$ cat config.mk
export PLATFORM = ihp-sg13g2
export DESIGN_NAME = conf_loader
export DESIGN_NICKNAME = d
export VERILOG_FILES = /design/src/rtl/conf_pkg.sv /design/src/rtl/gap_timer.sv /design/src/rtl/conf_loader.sv
export SDC_FILE = /design/constraint.sdc
export NUM_CORES = 1
export LEC_CHECK = 0
export BUFFER_PORTS_ARGS = -buffer_cell sg13g2_buf_1
export CAP_MARGIN = 20
export CORE_UTILIZATION = 53
export DETAILED_ROUTE_END_ITERATION = 8
export PLACE_DENSITY = 0.77
export SYNTH_ARGS = -nofsm -noshare
export SYNTH_HDL_FRONTEND = slang
export SYNTH_SLANG_ARGS = --single-unit
$ cat constraint.sdc
create_clock -name clk -period 1.2 [get_ports clk]
set_input_delay 0.06 -clock clk [delete_from_list [all_inputs] [get_ports clk]]
set_output_delay 0.06 -clock clk [all_outputs]
set_load 0.02 [all_outputs]
$ cat src/rtl/conf_pkg.sv
// -----------------------------------------------------------------------------
// conf_pkg
// Shared definitions for the DRSSTC configuration loader and the UART side
// that produces the per-byte parameter index.
//   PAR_N / PAR_W : parameters per frame / bits per parameter
//   IDX_W         : width of a parameter index (width of PAR_N-1)
//   state_e       : collect FSM states
//   conf_par_e    : parameter index names, shared with the receiver
//   par_bank_t    : packed parameter bank, index i at bits [8i+7:8i]
// -----------------------------------------------------------------------------
package conf_pkg;

    localparam int PAR_N = 5;
    localparam int PAR_W = 8;
    localparam int IDX_W = $clog2(PAR_N);

    typedef enum logic [1:0] {
        S_IDLE,
        S_COLLECT,
        S_DONE
    } state_e;

    typedef enum logic [IDX_W-1:0] {
        CONF_PAR_0,
        CONF_PAR_1,
        CONF_PAR_2,
        CONF_PAR_3,
        CONF_PAR_4
    } conf_par_e;

    typedef logic [PAR_N-1:0][PAR_W-1:0] par_bank_t;

    // A frame is sent highest index first.
    localparam logic [IDX_W-1:0] IDX_FIRST  = CONF_PAR_4;
    localparam logic [IDX_W-1:0] IDX_SECOND = CONF_PAR_3;

endpackage

$ cat src/rtl/gap_timer.sv
// -----------------------------------------------------------------------------
// gap_timer
// Counts idle cycles between received bytes and flags when the gap reaches
// TIMEOUT_MAX. The counter saturates so a long idle period never wraps back
// into the valid range.
//   clk     : system clock
//   rst     : synchronous active-high reset
//   clear   : restart the count at zero (takes priority over enable)
//   enable  : count this cycle
//   expired : level, high while the count equals TIMEOUT_MAX, until clear
// -----------------------------------------------------------------------------
module gap_timer #(
    parameter int TIMEOUT_MAX = 2047
) (
    input  logic clk,
    input  logic rst,
    input  logic clear,
    input  logic enable,
    output logic expired
);

    localparam int               CNT_W   = $clog2(TIMEOUT_MAX + 1);
    localparam logic [CNT_W-1:0] CNT_MAX = CNT_W'(TIMEOUT_MAX);

    logic [CNT_W-1:0] cnt;

    // NOTE: state registers use non-blocking assignments so every flop samples
    // the pre-edge values regardless of statement order.
    always_ff @(posedge clk) begin
        if (rst) begin
            cnt <= '0;
        end else if (clear) begin
            cnt <= '0;
        end else if (enable && (cnt != CNT_MAX)) begin
            cnt <= cnt + 1'b1;
        end
    end

    assign expired = (cnt == CNT_MAX);

endmodule

$ cat src/rtl/conf_loader.sv
// -----------------------------------------------------------------------------
// conf_loader
// Assembles a 5-byte configuration frame (index 4 first, down to 0), checks
// byte order and inter-byte gap, stages a complete frame and commits it to
// the active parameter bank only inside the interrupter's safe window.
//   clk        : system clock
//   rst        : synchronous active-high reset
//   rx_data    : received byte, valid with rx_valid
//   rx_addr    : parameter index of rx_data, valid with rx_valid
//   rx_valid   : single-cycle byte strobe
//   commit_ok  : safe-window level, 1 = par_bus may change
//   par_bus    : active parameter bank, index i at bits [8i+7:8i]
//   cfg_update : pulse in the cycle after par_bus was loaded
//   pending    : a validated frame is staged, waiting for commit_ok
//   frame_err  : pulse when a frame or stray byte is discarded
//   overrun    : pulse when an uncommitted staged frame is replaced
//   collecting : a frame is partially received
// -----------------------------------------------------------------------------
module conf_loader
    import conf_pkg::*;
#(
    parameter int                       TIMEOUT_MAX = 2047,
    parameter logic [PAR_N*PAR_W-1:0]   PAR_DEF     = '0
) (
    input  logic                     clk,
    input  logic                     rst,
    input  logic [PAR_W-1:0]         rx_data,
    input  logic [IDX_W-1:0]         rx_addr,
    input  logic                     rx_valid,
    input  logic                     commit_ok,
    output logic [PAR_N*PAR_W-1:0]   par_bus,
    output logic                     cfg_update,
    output logic                     pending,
    output logic                     frame_err,
    output logic                     overrun,
    output logic                     collecting
);

    state_e           state;
    logic [IDX_W-1:0] exp_idx;
    par_bank_t        col_buf;
    par_bank_t        stage_buf;
    logic             commit_q;

    logic             commit;
    logic             start_hit;
    logic             gap_expired;

    assign commit     = pending && commit_ok;
    assign start_hit  = rx_valid && (rx_addr == IDX_FIRST);
    assign collecting = (state == S_COLLECT);

    // The gap only counts while a frame is open; any byte or leaving the
    // collect state restarts it.
    gap_timer #(
        .TIMEOUT_MAX (TIMEOUT_MAX)
    ) u_gap_timer (
        .clk     (clk),
        .rst     (rst),
        .clear   (rx_valid || (state != S_COLLECT)),
        .enable  ((state == S_COLLECT) && !rx_valid),
        .expired (gap_expired)
    );

    always_ff @(posedge clk) begin
        if (rst) begin
            state      <= S_IDLE;
            exp_idx    <= IDX_FIRST;
            // NOTE: the frame buffers are plain flops, not a memory array, so
            // they take the reset like every other register.
            col_buf    <= '0;
            stage_buf  <= '0;
            par_bus    <= PAR_DEF;
            pending    <= 1'b0;
            commit_q   <= 1'b0;
            cfg_update <= 1'b0;
            frame_err  <= 1'b0;
            overrun    <= 1'b0;
        end else begin
            frame_err  <= 1'b0;
            overrun    <= 1'b0;
            commit_q   <= commit;
            cfg_update <= commit_q;

            // Commit always takes the frame staged before this edge.
            if (commit) begin
                par_bus <= stage_buf;
                pending <= 1'b0;
            end

            // Hand-off cycle; a same-cycle commit keeps pending set because the
            // new frame replaces the one just committed.
            if (state == S_DONE) begin
                stage_buf <= col_buf;
                pending   <= 1'b1;
                overrun   <= pending && !commit_ok;
                state     <= S_IDLE;
                exp_idx   <= IDX_FIRST;
            end

            case (state)
                S_IDLE, S_DONE: begin
                    if (start_hit) begin
                        col_buf[PAR_N-1] <= rx_data;
                        exp_idx          <= IDX_SECOND;
                        state            <= S_COLLECT;
                    end else if (rx_valid) begin
                        frame_err <= 1'b1;
                    end
                end

                S_COLLECT: begin
                    if (gap_expired) begin
                        frame_err <= 1'b1;
                        state     <= S_IDLE;
                        exp_idx   <= IDX_FIRST;
                    end else if (rx_valid) begin
                        if (rx_addr == exp_idx) begin
                            for (int i = 0; i < PAR_N; i++) begin
                                if (exp_idx == IDX_W'(i)) col_buf[i] <= rx_data;
                            end
                            if (exp_idx == '0) begin
                                state <= S_DONE;
                            end else begin
                                exp_idx <= exp_idx - 1'b1;
                            end
                        end else begin
                            frame_err <= 1'b1;
                            if (start_hit) begin
                                col_buf[PAR_N-1] <= rx_data;
                                exp_idx          <= IDX_SECOND;
                            end else begin
                                state   <= S_IDLE;
                                exp_idx <= IDX_FIRST;
                            end
                        end
                    end
                end

                default: begin
                    state   <= S_IDLE;
                    exp_idx <= IDX_FIRST;
                end
            endcase
        end
    end

endmodule

==> out/qor.txt, run 1 <==
Failing checks - fanout limit, setup timing
Status - finished with violations
Overflow after GRT - 0
Hold WS - 0.01939 ns
Post-layout min period - 1.236 ns
Total Die Area - 34190 sq um
Longest Clk Path Bufs - 3
Wire length of the first global-routing pass - 35540 um
Count of state elements after synthesis - 141
Total track usage - 0.08985
Mux cell area share after synthesis - 0.03808
CP Max Fanout - 8
Core ar. - 22010 sq um
Num CTS Buffers - 49
HPWL Detailed - 15840 um
CP endpoint - col_buf[7]
CP Launch Type - register
Largest net degree at the start of global routing - 17
Critical path type - reg -> reg
Worst R2R Path Depth - 6
Fin. Hold Viols - 0
LEAKAGE - 498.3 nW
Clock Sinks - 141
Vias in the first global route - 5516
Netlist cell types - 34
Slew @ Worst Pin - 0.2596 ns
Critical Path RT - 1.44 ns
Finished Core Util - 0.7120
Max-fanout violation count - 1
Post-Synthesis Cells - 665
Io pins - 60
Most common cell after layout, fill and taps aside - nand2_1
Area grow syn2layout - 31.55%
Max-slew headroom - 0.8965
Hold crit path type - in -> reg
Routed vias/inst - 5.411
Largest family of logic cells by synthesized area - simple AND/OR/NAND/NOR gates
Crit. End Element - register
DRC Markers - 0
Layout cell share with drive strength beyond 1 - 0.1357
Initial Utilization - 0.5413
Synthesized area per cell - 17.91 sq um
Final setup margin - -0.03576 ns
Post-layout nets - 1006
Post-synthesis sequential area ratio - 0.5799
Post-route antenna net violation count - 0
XOR/XNOR Fraction of Synth Area - 0.009749
Tapcells - 0
Reg clk slew, reported paths - 0.03 ns
Placed Instances - 910
CTS tree - done
IR Drop Worst-Case VDD - 13.96 mV
Worst R2R Setup Slack - -0.04 ns
Vias - 5422
Pre-CTS WS - -0.03367 ns
YS warnings - 1
I/O Buffers - 59
Die width - 184.9 um
Skew-Pair Late Insertion Delay - 0.37 ns
Compound-Gate Fraction of Synth Area - 0.1008
Slew Viols, Final - 0
Final wirelength - 22280 um
Synth top area cells - dfrbpq_1, nand2_1, a21oi_1
Filler cell count in the final layout - 976
Clk root buf - buf_8
Drt initial violations - 311
R2r endpoint - col_buf[7]
Std-Cell Rows - 39
Cell accounting for the most synthesized area - dfrbpq_1
RSZ-0062 raised after global routing - true
Mapped Area - 11910 sq um
Power Density - 787.3 nW/um^2
CP startpoint - exp_idx[1]
Initial antenna violation count - 0
Global placement routability congestion - 0.4733
CP Data Arrival Time - 1.48 ns
H-tree depth - 5
Final clock skew - 0.009705 ns
F_max - 809.2 MHz
Most frequent cells in the layout - nand2_1, tiehi, buf_1, dfrbpq_1, a21oi_1
Post-route insts no fill - 1002
Routed wire per std cell - 22.24 um
Drt pass-1 iters - 5
# setup viols final - 16
Top cell type's share of synthesized area - 0.5799
Die height - 184.9 um
Period utilization - 1.030
N_diodes - 0
Simple-Gate Fraction of Synth Area - 0.2180
Worst R2R Start - exp_idx[1]
Max-Cap Viols - 0
## routing by layer
layer	global-route usage	vias up	wire length (um)
Metal4	0.001182	4	987
Metal3	0.1226	167	8327
Metal2	0.2497	2405	12950
Metal1	-	2846	-
Metal5	0	-	19
## per-stage QoR
step / total power, W / area (sq um) / TNS, ns
finish: 0.01234 / 15670 / -0.2206
global route: 0.01267 / 15670 / -2.057
CTS: 0.01237 / 15450 / -0.008120
detailed placement: 0.006662 / 13580 / -0.5294
global placement: 0.006656 / 13580 / 0
floorplan: 0.006602 / 12930 / -0.01167
## registers in the layout, indices dropped and copies added (netlist names)
register / count
col_buf: 40
par_bus: 40
stage_buf: 40
u_gap_timer.cnt: 11
exp_idx: 3
state: 2
cfg_update: 1
commit_q: 1
frame_err: 1
overrun: 1
pending: 1
## synth_stat cells
master	number
nand2b_2	1
dfrbpq_1	141
a21oi_1	91
buf_2	3
nor2_1	16
nand2b_1	21
or2_1	1
nor2b_1	31
buf_1	33
nand4_1	10
a22oi_1	1
and3_1	4
nand2_2	11
nand2_1	180
xnor2_1	4
xor2_1	4
and4_1	3
nor3_2	1
a21oi_2	16
nor4_1	2
a21o_1	2
inv_8	1
a221oi_1	3
tiehi	1
o21ai_1	7
and2_1	11
inv_1	5
buf_4	4
nor4_2	2
buf_8	11
nand3_1	11
nor3_1	7
mux2_1	25
nor2_2	1
## timing repair
action / in CTS / in global routing
hold endpoints to repair: 23 / 0
endpoints found under the setup margin: 40 / 67
hold buffers: 11 / 0
setup buffers: 13 / 9
gates resized for setup: 9 / 32
pin swaps: 10 / 20
## where the power goes
part / internal (W) / switching (W)
registers: 0.00638 / 0.00000518
clock network: 0.00398 / 0.00169
logic: 0.0000897 / 0.000185
total: 0.0105 / 0.00189
## kinds of logic after synthesis
logic type	Yosys count
AO/OA/AOI/OAI	120
XOR/XNOR	8
buffers and inverters	57
flip-flops	141
multiplexers	25
other	1
AND/OR/NAND/NOR	313
## worst min path at each step
stage,depth (start not counted),endpoint,slack [ns],start
3_3_place_gp,2,overrun,0.25,commit_ok
2_1_floorplan,1,overrun,0.12,commit_ok
6_report,3,col_buf[23],0.02,rx_data[7]
3_5_place_dp,2,par_bus[14],0.26,rst
5_1_grt,3,col_buf[23],0.01,rx_data[7]
4_1_cts,3,col_buf[23],0.001,rx_data[7]
## worst max-delay path, cell delays in order, from the launching register on
cell      delay [ns]
dfrbpq_2        0.19
xnor2_1         0.14
nand3_1         0.17
a221oi_1        0.21
nand2_1         0.13
buf_8           0.12
mux2_1          0.14
## area by class of cell
type,count,area (sq um),area share
Clock buffer,49,1504,0.09599
Clock inverter,13,70.76,0.004516
Inverter,6,45.36,0.002895
Multi-Input combinational cell,466,4447,0.2838
Sequential cell,141,6913,0.4412
Tie cell,141,1023,0.06531
Timing Repair Buffer,186,1666,0.1063
Power figures use the tool's default switching activity.
==> run 2: changes to the inputs <==
--- a/config.mk
+++ b/config.mk
@@ -7,6 +7,7 @@
 export LEC_CHECK = 0
 export BUFFER_PORTS_ARGS = -buffer_cell sg13g2_buf_1
 export CAP_MARGIN = 20
+export CORE_ASPECT_RATIO = 1.25
 export CORE_UTILIZATION = 53
 export DETAILED_ROUTE_END_ITERATION = 8
 export PLACE_DENSITY = 0.77
==> constraint.sdc (replaced) <==
create_clock -name clk -period 1.2 [get_ports clk]
set_input_delay 0.12 -clock clk [delete_from_list [all_inputs] [get_ports clk]]
set_output_delay 0.12 -clock clk [all_outputs]
set_load 0.02 [all_outputs]
==> run 2 against run 1 <==
The run still ends with fanout limit, setup timing unresolved; die area up 0.19%; combinational power about the same; sequential share of layout area is essentially flat; count of clock-buffer cells in the layout unchanged; clock skew shrank 0.0037 ns; via count rose by 0.30%; non-clock buffer count is 5 higher; critical path depth is 2 higher; worst setup slack lost 0.061 ns; sequential cell count unchanged; clock power is essentially flat; cell count rose by 0.50%; largest cell class unchanged; largest power group unchanged.
==> out/qor.txt, run 2 (synthesis results as in run 1) <==
Status - finished with violations
Failing checks - fanout limit, setup timing
IR Drop Worst-Case VDD - 9.665 mV
CP Max Fanout - 8
Clk root buf - buf_8
Hold path start - rx_data[3]
Hold WS - 0.01911 ns
Post-route insts no fill - 1007
Clock Sinks - 141
Slew Viols, Final - 0
Total Die Area - 34260 sq um
Initial Utilization - 0.5492
Critical path type - reg -> reg
Fin. Hold Viols - 0
Io pins - 60
Final setup margin - -0.09694 ns
Most frequent cells in the layout - nand2_1, buf_1, tiehi, dfrbpq_1, a21oi_1
Fin area - 15660 sq um
Skew-Pair Late Insertion Delay - 0.37 ns
Post-layout min period - 1.297 ns
Wire length of the first global-routing pass - 34520 um
Wl on Metal2 - 12700 um
Final wirelength - 21750 um
Final clock skew - 0.006031 ns
Top layer in use - Metal4
Crit. End Element - register
Core ar. - 21690 sq um
CP Data Arrival Time - 1.55 ns
Layout cell share with drive strength beyond 1 - 0.1281
Initial antenna violation count - 0
Hold crit path type - in -> reg
Finished Core Util - 0.7219
N_diodes - 0
Metal3 WL - 8240 um
Die width - 169.1 um
Max-Cap Viols - 0
Overflow after GRT - 0
HPWL Detailed - 15460 um
Slew @ Worst Pin - 0.2338 ns
Area grow syn2layout - 31.44%
Biggest regs - col_buf: 40 flops, par_bus: 40 flops, stage_buf: 40 flops
DR WL Metal4 - 810 um
Power Density - 787.3 nW/um^2
Placed cell area - 13610 sq um
Post-layout nets - 1011
LEAKAGE - 483.3 nW
Std-Cell Rows - 43
RSZ-0062 raised after global routing - true
Routed wire per std cell - 21.60 um
Routed vias/inst - 5.400
Placed Instances - 914
I/O Buffers - 59
Critical Path RT - 1.45 ns
# setup viols final - 20
Max-fanout violation count - 1
Longest Clk Path Bufs - 3
Drt pass-1 iters - 5
Num CTS Buffers - 49
Total track usage - 0.08641
H-tree depth - 5
DRC Markers - 0
Reg clk slew, reported paths - 0.03 ns
Die height - 202.6 um
Global placement routability congestion - 0.4843
Largest net degree at the start of global routing - 17
Period utilization - 1.081
Vias - 5438
Vias in the first global route - 5423
Post-route antenna net violation count - 0
Max-slew headroom - 0.9068
Drt initial violations - 277
Tapcells - 0
F_max - 771.0 MHz
CTS tree - done
Most common cell after layout, fill and taps aside - nand2_1
Worst R2R Start - exp_idx[2]
CP Launch Type - register
CP startpoint - exp_idx[2]
[run 2: cell types whose count changed in the layout (fill, tap and decap cells not counted), moves of 2 or more]
cell           before  now
buf_8              40   43
nand2_1           174  177
dlygate4sd3_1      11    5
buf_1             141  156
buf_2              23   15
nand2_2            17   14
buf_4               3    5
[run 2: critical path: stages (launching register included)]
cell and delay (ns):
dfrbpq_2 0.19, buf_8 0.08, xnor2_1 0.11, buf_1 0.11, nand4_1 0.14, and2_1 0.11
o21ai_1 0.11, buf_4 0.16, mux2_1 0.17
[run 2: through the flow]
stage | setup slack, ns | TNS, ns | total power [W]
after floorplan | -0.008462 | -0.01167 | 0.006602
after global placement | -0.3835 | -6.154 | 0.006660
after detailed placement | -0.4587 | -7.600 | 0.006666
after CTS | -0.04849 | -0.5062 | 0.01235
after global routing | -0.1586 | -3.697 | 0.01264
final | -0.09694 | -1.240 | 0.01233
[run 2: timing repair]
item,4_1_cts,5_1_grt
endpoints found under the hold margin,6,0
setup endpoints to repair,46,58
gates cloned,0,0
hold buffers,5,0
setup buffers,21,15
pin swaps,8,30
gates resized for setup,16,22
[run 2: where the power goes]
group	switching, W	internal [W]	total (W)
Sequential	0.00000488	0.00638	0.00639
Combinational	0.000187	0.0000904	0.000277
Clock	0.00168	0.00398	0.00566
Total	0.00188	0.0105	0.0123
[run 2: final cells by class]
| class | instances | area [sq um] |
|---|---|---|
| Fill cell | 946 | 6033 |
| Clock buffer | 49 | 1504 |
| Multi-Input combinational cell | 466 | 4440 |
| Sequential cell | 141 | 6915 |
| Timing Repair Buffer | 191 | 1658 |
| Inverter | 6 | 45.36 |
| Tie cell | 141 | 1023 |
| Clock inverter | 13 | 70.76 |
[run 2: path summary, 6_finish.rpt]
path,end,slack (ns),depth (start not counted)
max,col_buf[32],-0.1,8
max reg2reg,col_buf[32],-0.1,8
min,col_buf[11],0.02,3
min reg2reg,cfg_update,0.26,1
[run 2: routing by layer]
metal   up-vias  track usage
Metal2     2424       0.2404
Metal3      154       0.1178
Metal5        -            0
Metal4        0    0.0005200
Metal1     2860            -
==> run 3: changes to the inputs <==
--- a/config.mk
+++ b/config.mk
@@ -10,6 +10,7 @@
 export CORE_ASPECT_RATIO = 1.25
 export CORE_UTILIZATION = 53
 export DETAILED_ROUTE_END_ITERATION = 8
+export MAX_ROUTING_LAYER = Metal4
 export PLACE_DENSITY = 0.77
 export SYNTH_ARGS = -nofsm -noshare
 export SYNTH_HDL_FRONTEND = slang
==> run 3 against run 2 <==
The flow still finishes with violations (fanout limit, setup timing); via count shrank 1.1%; register-to-register slack lost 0.02 ns; first-iteration DRC count rose by 17%; fmax shrank 1.2%; cell count is 0.30% lower; largest power group unchanged; routed wire length up 0.11%.
==> out/qor.txt, run 3 (synthesis results as in run 1) <==
Status - finished with violations
Failing checks - fanout limit, setup timing
Max-slew headroom - 0.9068
H-tree depth - 5
Die width - 169.1 um
Area grow syn2layout - 31.26%
N_diodes - 0
Most common cell after layout, fill and taps aside - nand2_1
Critical path type - reg -> reg
Filler cell count in the final layout - 951
Post-layout min period - 1.313 ns
Total track usage - 0.1195
Slew Viols, Final - 0
HPWL Detailed - 15460 um
Clock Sinks - 141
Largest net degree at the start of global routing - 17
Worst R2R Start - exp_idx[2]
Power Density - 788.0 nW/um^2
Hold path start - rx_data[3]
Total Die Area - 34260 sq um
CP startpoint - exp_idx[2]
Global placement routability congestion - 0.5986
Metal2 usage in global routing - 0.2386
LEAKAGE - 483.8 nW
Num CTS Buffers - 49
Final clock skew - 0.004275 ns
Gr busiest metal - Metal2
Routed wire per std cell - 21.69 um
Final wirelength - 21780 um
IR Drop Worst-Case VDD - 9.690 mV
Slew @ Worst Pin - 0.2336 ns
CP Launch Type - register
Drt pass-1 iters - 5
Crit. End Element - register
Std-Cell Rows - 43
Tapcells - 0
Fin. Hold Viols - 0
Longest Clk Path Bufs - 3
CP Data Arrival Time - 1.56 ns
Die height - 202.6 um
Layout cell share with drive strength beyond 1 - 0.1285
Io pins - 60
Drt initial violations - 325
Period utilization - 1.094
Most frequent cells in the layout - nand2_1, buf_1, tiehi, dfrbpq_1, a21oi_1
Setup TNS - -1.485 ns
Metal4 Usage GRT - 0.001560
# setup viols final - 25
Biggest regs - col_buf: 40 flops, par_bus: 40 flops, stage_buf: 40 flops
Core ar. - 21690 sq um
Clk root buf - buf_8
Critical Path RT - 1.45 ns
Overflow after GRT - 0
Max-fanout violation count - 1
Vias in the first global route - 5455
Post-route antenna net violation count - 0
Skew-Pair Late Insertion Delay - 0.37 ns
Routed vias/inst - 5.357
CP Max Fanout - 8
Hold crit path type - in -> reg
RSZ-0062 raised after global routing - true
Max-Cap Viols - 0
Initial Utilization - 0.5492
Final setup margin - -0.1126 ns
F_max - 761.9 MHz
CTS tree - done
Vias - 5378
Reg clk slew, reported paths - 0.03 ns
Pre-CTS WS - -0.4587 ns
Finished Core Util - 0.7208
Post-layout nets - 1008
Initial antenna violation count - 0
Metal3 Use GR - 0.1186
Wire length of the first global-routing pass - 34670 um
DRC Markers - 0
I/O Buffers - 59
==> run 3: cell count changes in the layout (fill, tap and decap cells not counted), sizes merged <==
cell  previous run  this run
buf            235       232
==> run 3: layout make-up <==
| class | instances | area (sq um) | area share |
|---|---|---|---|
| timing repair buffer | 188 | 1637 | 0.1047 |
| clock buffer | 49 | 1504 | 0.09621 |
| inverter | 6 | 45.36 | 0.002901 |
| sequential | 141 | 6915 | 0.4423 |
| clock inverter | 13 | 70.76 | 0.004526 |
| tie | 141 | 1023 | 0.06545 |
| multi-input combinational | 466 | 4440 | 0.2840 |
==> run 3: worst max-delay path, cell delays in order, from the launching register on <==
cell and delay, ns:
dfrbpq_2 0.19, buf_8 0.08, xnor2_1 0.11, buf_1 0.12, nand4_1 0.16, and2_1 0.11, o21ai_1 0.10, buf_4 0.16
mux2_1 0.17
==> run 3: repair_timing <==
item                                    in CTS  in global routing
endpoints found under the setup margin      46                 58
endpoints found under the hold margin        6                  0
hold buffers                                 5                  0
setup buffers                               21                 13
gates resized for setup                     16                 21
pin swaps                                    8                 30
==> run 3: layer usage <==
layer,routed length (um),vias up
Metal1,-,2852
Metal2,12710,2368
Metal3,8197,158
Metal4,868,0
Metal5,0,-
==> run 3: where the power goes <==
| group | internal [W] | switching, W | total [W] |
|---|---|---|---|
| sequential | 0.00638 | 0.00000485 | 0.00639 |
| clock | 0.00398 | 0.00168 | 0.00566 |
| combinational | 0.0000887 | 0.000187 | 0.000275 |
==> run 3: worst paths after layout <==
check / endpoint / slack, ns / cells after the start
worst max register to register: col_buf[32] / -0.11 / 8
worst min register to register: cfg_update / 0.26 / 1
worst min-delay path: col_buf[11] / 0.02 / 3
worst max-delay path: col_buf[32] / -0.11 / 8
==> run 3: stage by stage <==
step	cell area, sq um	cells	total power [W]	hold slack, ns
after floorplan	12930	805	0.006602	0.1801
after global placement	13610	914	0.006660	0.2565
after detailed placement	13610	914	0.006666	0.2620
after CTS	15540	1001	0.01235	0.0008767
after global routing	15630	1004	0.01263	0.004387
final	15630	1004	0.01232	0.02268
